File: config.mk
export PLATFORM = ihp-sg13g2
export DESIGN_NAME = bidir_pad_ctrl
export DESIGN_NICKNAME = d
export VERILOG_FILES = /design/src/rtl/bidir_pad_ctrl.sv
export SDC_FILE = /design/constraint.sdc
export NUM_CORES = 1
export LEC_CHECK = 0
export BUFFER_PORTS_ARGS = -buffer_cell sg13g2_buf_2
export CAP_MARGIN = 20
export CORE_AREA = 18 18 104 107
export CTS_CLUSTER_DIAMETER = 150
export DETAILED_ROUTE_END_ITERATION = 10
export DIE_AREA = 0 0 122 125
export GPL_TIMING_DRIVEN = 1
export HOLD_SLACK_MARGIN = 0.05
export PLACE_DENSITY = 0.73
export SLEW_MARGIN = 10
export SYNTH_ARGS = -nofsm -noshare
export SYNTH_HDL_FRONTEND = slang
export SYNTH_SLANG_ARGS = --single-unit
export TNS_END_PERCENT = 10
File: constraint.sdc
create_clock -name clk -period 3.5 [get_ports clk]
set_input_delay 0.525 -clock clk [delete_from_list [all_inputs] [get_ports clk]]
set_output_delay 0.525 -clock clk [all_outputs]
set_load 0.005 [all_outputs]
File: src/rtl/bidir_pad_ctrl.sv
// Round-robin sequencer for a tri-state pad bank shared by two requesters.
// Optional write-verify comparator enabled by defining BIDIR_PAD_WRITE_VERIFY_EN.
module bidir_pad_ctrl #(
  parameter int WIDTH      = 8,
  parameter int DRIVE_CYC  = 2,
  parameter int TURN_CYC   = 1,
  parameter int SETTLE_CYC = 2
) (
  input  logic             clk,
  input  logic             reset_n,
  input  logic [1:0]       req,
  input  logic [1:0]       rnw,
  input  logic [WIDTH-1:0] wdata0,
  input  logic [WIDTH-1:0] wdata1,
  output logic [1:0]       done,
  output logic [WIDTH-1:0] rdata,
  output logic             busy,
  output logic             err,
  output logic [WIDTH-1:0] pad_i,
  output logic             pad_t,
  input  logic [WIDTH-1:0] pad_o
);

  // state  | meaning
  // IDLE   | pads released, waiting for a request to grant
  // DRIVE  | pads driven with latched write data
  // TURN   | pads released after a write, bus turnaround
  // SAMPLE | pads released, settling before rdata capture
  // DONE   | done[grant] high until req[grant] drops

  // Illegal timing parameters stop elaboration rather than build a broken counter.
  if (DRIVE_CYC < 1 || DRIVE_CYC > 255) begin : g_bad_drive
    $error("bidir_pad_ctrl: DRIVE_CYC must be 1..255");
  end
  if (TURN_CYC < 1 || TURN_CYC > 255) begin : g_bad_turn
    $error("bidir_pad_ctrl: TURN_CYC must be 1..255");
  end
  if (SETTLE_CYC < 1 || SETTLE_CYC > 255) begin : g_bad_settle
    $error("bidir_pad_ctrl: SETTLE_CYC must be 1..255");
  end

  localparam logic [7:0] DRIVE_LD  = 8'(DRIVE_CYC - 1);
  localparam logic [7:0] TURN_LD   = 8'(TURN_CYC - 1);
  localparam logic [7:0] SETTLE_LD = 8'(SETTLE_CYC - 1);

  typedef enum logic [2:0] {
    S_IDLE   = 3'd0,
    S_DRIVE  = 3'd1,
    S_TURN   = 3'd2,
    S_SAMPLE = 3'd3,
    S_DONE   = 3'd4
  } state_t;

  state_t           state_q, state_d;
  logic [7:0]       cnt_q, cnt_d;
  logic             gnt_q, gnt_d;
  logic             last_q, last_d;
  logic             sel;
  logic             pad_t_d, busy_d;
  logic [WIDTH-1:0] pad_i_d, rdata_d;
  logic [1:0]       done_d;

  always_ff @(posedge clk or negedge reset_n) begin
    if (!reset_n) begin
      state_q <= S_IDLE;
      cnt_q   <= 8'd0;
      gnt_q   <= 1'b0;
      last_q  <= 1'b1;
      pad_t   <= 1'b1;
      pad_i   <= '0;
      rdata   <= '0;
      done    <= 2'b00;
      busy    <= 1'b0;
    end else begin
      state_q <= state_d;
      cnt_q   <= cnt_d;
      gnt_q   <= gnt_d;
      last_q  <= last_d;
      pad_t   <= pad_t_d;
      pad_i   <= pad_i_d;
      rdata   <= rdata_d;
      done    <= done_d;
      busy    <= busy_d;
    end
  end

  always_comb begin
    state_d = state_q;
    cnt_d   = cnt_q;
    gnt_d   = gnt_q;
    last_d  = last_q;
    sel     = 1'b0;
    pad_t_d = 1'b1;
    pad_i_d = pad_i;
    rdata_d = rdata;
    done_d  = done;
    unique case (state_q)
      S_IDLE: begin
        if (req != 2'b00) begin
          // last_q names the requester served most recently; the other one wins a tie
          sel   = (req == 2'b11) ? ~last_q : req[1];
          gnt_d = sel;
          if (rnw[sel]) begin
            state_d = S_SAMPLE;
            cnt_d   = SETTLE_LD;
          end else begin
            state_d = S_DRIVE;
            cnt_d   = DRIVE_LD;
            pad_t_d = 1'b0;
            pad_i_d = sel ? wdata1 : wdata0;
          end
        end
      end
      S_DRIVE: begin
        if (cnt_q == 8'd0) begin
          state_d = S_TURN;
          cnt_d   = TURN_LD;
        end else begin
          pad_t_d = 1'b0;
          cnt_d   = cnt_q - 8'd1;
        end
      end
      S_TURN: begin
        if (cnt_q == 8'd0) begin
          state_d = S_DONE;
          done_d  = 2'b01 << gnt_q;
        end else begin
          cnt_d = cnt_q - 8'd1;
        end
      end
      S_SAMPLE: begin
        if (cnt_q == 8'd0) begin
          state_d = S_DONE;
          rdata_d = pad_o;
          done_d  = 2'b01 << gnt_q;
        end else begin
          cnt_d = cnt_q - 8'd1;
        end
      end
      S_DONE: begin
        if (!req[gnt_q]) begin
          state_d = S_IDLE;
          done_d  = 2'b00;
          last_d  = gnt_q;
        end
      end
      default: begin
        state_d = S_IDLE;
        done_d  = 2'b00;
      end
    endcase
    busy_d = (state_d != S_IDLE);
  end

`ifdef BIDIR_PAD_WRITE_VERIFY_EN
  logic err_q;

  // Pads have been driven for the whole window by the last DRIVE edge; any difference is contention.
  always_ff @(posedge clk or negedge reset_n) begin
    if (!reset_n) begin
      err_q <= 1'b0;
    end else if (state_q == S_DRIVE && cnt_q == 8'd0 && pad_o != pad_i) begin
      err_q <= 1'b1;
    end
  end

  assign err = err_q;
`else
  assign err = 1'b0;
`endif

endmodule

==> run summary, run 1 <==
Outcome: finished clean
Mapped Cells: 152
ANT cells: 0
RSZ-0062 raised after global routing: false
Clock Sinks: 33
Via count: 1239
Number of H-tree levels: 3
First-pass GRT wire length: 8040 um
Commonest non-fill, non-tap cell in the layout: buf_2
Post-synth top area share: 55.3%
Post-Syn Area: 2920 sq um
WS Path Type: reg2reg
Tap cells: 0
Fin. Hold Viols: 0
Family with the most delay on the worst path: simple AND/OR/NAND/NOR gates
Worst skew pair latency: 0.22 ns
Yosys top cell by area: dfrbpq_1
Fill cells: 422
Final Setup Violations: 0
Largest family of logic cells by synthesized area: multiplexers
Worst setup SP type: flop
CTS tree: built
Num rows: 23
Drt pass-1 iters: 4
Total Routed Length: 5220 um
Max-fanout violation count: 0
Post-DP Area: 3380 sq um
Simple-gate area share of the yosys netlist: 16.0%
IO buf count: 49
Post-synthesis compound-gate area fraction: 9.56%
Synthesized area per cell: 19.2 sq um
Metal4 wire len: 57 um
Worst EP required: 3.60 ns
WL/cell: 23.9 um
Residual DRC: 0
Die extent in y: 125 um
Initial antenna violation count: 0
Max Fclk: 690 MHz
GPL Wtd Cong: 0.459
VDD IR max: 0.00147 V
Unique masters post-synth: 25
Number of max-cap violations: 0
CP arrival: 1.55 ns
TNS Setup: 0 ns
Metal3 wire length: 2380 um
Post-Syn Nets: 182
Worst Path Max Fanout: 8
DRT Metal2 WL: 2790 um
Cts repair resizes: 0
Synth-to-layout area growth: 21.5%
Routed Antenna Nets: 0
Final worst-path cycle share: 41.4%
CTS Hold Buffers Added: 0
Slowest-stage cell, CP: nor4_2
Final Skew: 0.00406 ns
WP buf/inv: 0
Largest net degree at the start of global routing: 9
DP Wirelength: 4120 um
Fin nets: 244
Design Area, Final: 3550 sq um
Root Driver: buf_4
Worst hold slack: 0.298 ns
Post-layout min period: 1.45 ns
Num CTS Buffers: 9
Synth warnings: 1
Boundary Pins: 51
P per Cell Area: 378 nW/um^2
Post-synthesis xor/xnor area fraction: 0%
Tightest Hold Check Type: reg2reg
Critical Path Max Stage Delay: 0.42 ns
Seq cells post-synth: 33
Worst relative slew slack: 81.2%
Measured slew at the worst slew-check pin: 0.471 ns
Critical path endpoint category: flop
Most frequent cells in the layout: buf_2 (49), dfrbpq_1 (33), mux2_1 (26)
Critical-path cell list: nor3_2 > nand3_1 > nor4_2 > mux2_1
Synth area leaders: dfrbpq_1 (55%), mux2_1 (16%), a21oi_1 (3.7%)
Slew Limit Fails: 0
CORE AREA: 7430 sq um
Die ar.: 15300 sq um
Total Routing Usage GR: 4.89%
Die X: 122 um
Reg clk slew, reported paths: 0.04 ns
Vias in the first global route: 1332
Initial Util: 39.3%
DR iter-0 viols: 90
Aggregate global routing overflow: 0
Post-synthesis mux area share: 16.1%
Via density per instance: 5.66
Leakage: 0.265 uW
Bufs on Longest Clock Path: 2
Post-CTS setup buffer count: 0
Ratio of cells with drive above 1 in the final layout: 28.3%
Seq/Total Area, Yosys: 55.3%
-- power breakdown --
group,internal (uW),total [uW],switching [uW]
registers,728,797,68.4
clock network,100,190,89.8
logic,191,355,163
-- synth_stat cells --
master    count
nand2_1      10
a21oi_1      12
or2_2         1
dfrbpq_1     33
a21o_1        2
nand3_1       5
or2_1         1
nor4_1        1
nor2_1       10
buf_1         4
tielo         1
nor3_2        1
nand3b_1      2
a221oi_1      1
and2_1        5
nor4_2        2
o21ai_1      12
inv_1         9
nand4_1       2
nor2b_1       1
nor3_1        1
a22oi_1       2
mux2_1       26
and3_1        1
nand2b_1      7
-- logic make-up after synthesis --
logic type	after synthesis
flip-flops	33
AND/OR/NAND/NOR	50
AO/OA/AOI/OAI	29
multiplexers	26
buffers and inverters	13
other	1
-- metrics by stage --
stage | instances | power (uW) | util [%] | setup WS, ns
global placement | 203 | 1150 | 45.5 | 1.97
CTS | 219 | 1360 | 47.8 | 2.01
floorplan | 152 | 1010 | - | 2.20
global route | 219 | 1430 | 47.8 | 1.87
finish | 219 | 1340 | 47.8 | 2.05
detailed placement | 203 | 1160 | 45.5 | 1.96
-- routing by layer --
layer   part of all wire, %  vias to the layer above  GRT usage (%)
Metal5                    0                        -              0
Metal4                  1.1                        0              0
Metal3                   46                       10           8.15
Metal2                   53                      541           11.7
Metal1                    -                      688              -
-- worst reg2reg max path, stage delays in order (launching register included) --
cell and delay (ns):
dfrbpq_1 0.21, nor3_2 0.23, nand3_1 0.23, nor4_2 0.42
mux2_1 0.25
-- sequential cells by signal (all words and copies together) (netlist names), 2 cells and up --
name	cells
pad_i	8
state_q	3
done	2
rdata	8
cnt_q	8
-- path summary, 6_finish.rpt --
path                               start          to  slack [ns]  depth (start not counted)
min in group asynchronous        reset_n  state_q[2]        0.50                          1
worst max-delay path            cnt_q[0]    rdata[6]        2.05                          4
max in group asynchronous        reset_n    rdata[0]        2.46                          3
worst min-delay path            cnt_q[7]    cnt_q[7]        0.30                          1
worst max register to register  cnt_q[0]    rdata[6]        2.05                          4
worst min register to register  cnt_q[7]    cnt_q[7]        0.30                          1
-- final cells by class --
| type | count | area (sq um) | area share (%) |
|---|---|---|---|
| clock buffer | 9 | 131 | 3.68 |
| multi-input combinational | 105 | 1220 | 34.4 |
| inverter | 9 | 49.0 | 1.38 |
| timing repair buffer | 55 | 488 | 13.8 |
| tie | 1 | 7.26 | 0.204 |
| sequential | 33 | 1620 | 45.6 |
| clock inverter | 7 | 38.1 | 1.07 |
Power figures use the tool's default switching activity.
==> run 2, diff against run 1 <==
==> constraint.sdc (replaced) <==
create_clock -name clk -period 1.4 [get_ports clk]
set_input_delay 0.21 -clock clk [delete_from_list [all_inputs] [get_ports clk]]
set_output_delay 0.21 -clock clk [all_outputs]
set_load 0.005 [all_outputs]
==> run summary, run 2 (same netlist as run 1, synthesis figures left out) <==
Boundary Pins: 51 (unchanged)
RSZ-0062 raised after global routing: false
Worst hold slack: 0.172 ns (-0.126 ns)
Final Setup Violations: 0 (unchanged)
DR iter-0 viols: 93 (+3.3%)
Synth-to-layout area growth: 23.0%
Die ar.: 15300 sq um (unchanged)
Fill cells: 430 (+1.9%)
Initial Util: 39.3% (unchanged)
VDD IR max: 0.00651 V (+340%)
Fin nets: 250 (+2.5%)
Bufs on Longest Clock Path: 2 (unchanged)
Ratio of cells with drive above 1 in the final layout: 28.0% (-0.31 points)
Critical path endpoint category: flop
First-pass GRT wire length: 8570 um (+6.5%)
Worst EP required: 1.51 ns (-2.09 ns)
Total Routing Usage GR: 5.41% (+0.52 points)
Reg clk slew, reported paths: 0.04 ns (about the same)
Via density per instance: 5.86 (+3.6%)
Worst relative slew slack: 89.5% (+8.3 points)
Critical-path cell list: nor4_2 > nand3_1 > nor4_2 > buf_1 > mux2_1
Commonest non-fill, non-tap cell in the layout: buf_2
Initial antenna violation count: 0 (unchanged)
DP Wirelength: 4290 um (+4.2%)
Die extent in y: 125 um (unchanged)
Routed Antenna Nets: 0 (unchanged)
Max Fclk: 830 MHz (+20%)
Slowest-stage cell, CP: buf_1
Max-fanout violation count: 0 (unchanged)
Post-layout min period: 1.20 ns (-0.244 ns)
Worst r2r path cells: 5 (+1)
Critical Path Max Stage Delay: 0.22 ns (-0.20 ns)
Clock Sinks: 33 (unchanged)
Worst skew pair latency: 0.23 ns (about the same)
Outcome: finished clean
CP most frequent cell: nor4_2
Drt pass-1 iters: 4 (unchanged)
Total Routed Length: 5640 um (+8.0%)
Measured slew at the worst slew-check pin: 0.263 ns (-0.207 ns)
Vias in the first global route: 1342 (+0.75%)
Top Registers: cnt_q: 8 flops, pad_i: 8 flops, rdata: 8 flops
Most frequent cells in the layout: buf_2 (50), dfrbpq_1 (33), mux2_1 (26)
Leakage: 0.260 uW (-1.8%)
Largest net degree at the start of global routing: 9 (unchanged)
Tap cells: 0 (unchanged)
Number of H-tree levels: 3 (unchanged)
Residual DRC: 0 (unchanged)
WL/cell: 25.1 um (+5.2%)
Final Skew: 0.00580 ns (+0.00173 ns)
Worst Path Max Fanout: 8 (unchanged)
Fin. Hold Viols: 0 (unchanged)
P per Cell Area: 944 nW/um^2 (+150%)
IO buf count: 49 (unchanged)
Final worst-path cycle share: 86.1% (+45 points)
CTS Hold Buffers Added: 0 (unchanged)
Hold depth: 2 (+1)
Number of max-cap violations: 0 (unchanged)
Tightest Hold Check Type: in2reg
CORE AREA: 7430 sq um (unchanged)
Worst setup SP type: flop
CP arrival: 1.31 ns (-0.24 ns)
Die X: 122 um (unchanged)
ANT cells: 0 (unchanged)
WS Path Type: reg2reg
Aggregate global routing overflow: 0 (unchanged)
GPL Wtd Cong: 0.458 (-0.26%)
CTS tree: built
TNS Setup: 0 ns (unchanged)
Num rows: 23 (unchanged)
Via count: 1319 (+6.5%)
Slew Limit Fails: 0 (unchanged)
Root Driver: buf_4
Num CTS Buffers: 9 (unchanged)
## run 2: cell count changes in the layout (fill, tap and decap cells not counted), sizes merged
cell and change:
buf +6
## run 2: layer usage
layer	wire, um	share of wire, %	global-route usage (%)	vias up
Metal3	2410	43	8.15	36
Metal2	3050	54	14.0	585
Metal1	-	-	-	698
Metal4	180	3.2	0.0300	0
Metal5	0	0	0	-
## run 2: power breakdown
part	switching, uW	internal [uW]
registers	172	1820
logic	425	487
clock network	239	250
total	836	2560
## run 2: worst paths after layout
check,startpoint,endpoint,slack [ns]
hold reg to reg,cnt_q[7],cnt_q[7],0.28
max in group asynchronous,reset_n,pad_i[6],0.90
setup / recovery,cnt_q[3],rdata[1],0.20
min in group asynchronous,reset_n,done[0],0.20
hold / removal,pad_o[4],rdata[4],0.17
setup reg to reg,cnt_q[3],rdata[1],0.20
## run 2: per-stage QoR
stage / util [%] / power (uW) / area [sq um] / cells / setup slack, ns
floorplan: - / 2530 / 2920 / 152 / 0.143
global placement: 46.0 / 2890 / 3420 / 208 / 0.175
detailed placement: 46.0 / 2910 / 3420 / 208 / 0.110
CTS: 48.3 / 3420 / 3590 / 224 / 0.107
global route: 48.4 / 3600 / 3590 / 225 / 0.0727
finish: 48.4 / 3390 / 3590 / 225 / 0.195
## run 2: layout make-up
| cell class | count | area, sq um | share of cell area (%) |
|---|---|---|---|
| inverters | 9 | 49.0 | 1.36 |
| clock buffers | 9 | 131 | 3.63 |
| multi-input cells | 105 | 1220 | 33.9 |
| flip-flops and latches | 33 | 1620 | 45.0 |
| tie cells | 1 | 7.26 | 0.202 |
| repair buffers | 61 | 533 | 14.8 |
| clock inverters | 7 | 38.1 | 1.06 |
## run 2: repair_timing
item / 4_1_cts / 5_1_grt
endpoints found under the setup margin: 0 / 1
setup buffers: 0 / 1
gates resized for setup: 0 / 0
## run 2: critical path: cells and delay by family (launching register included)
kind	cells	cell delay, ns
buf+inv	1	0.22
flops	1	0.21
mux	1	0.21
simple gates	3	0.45
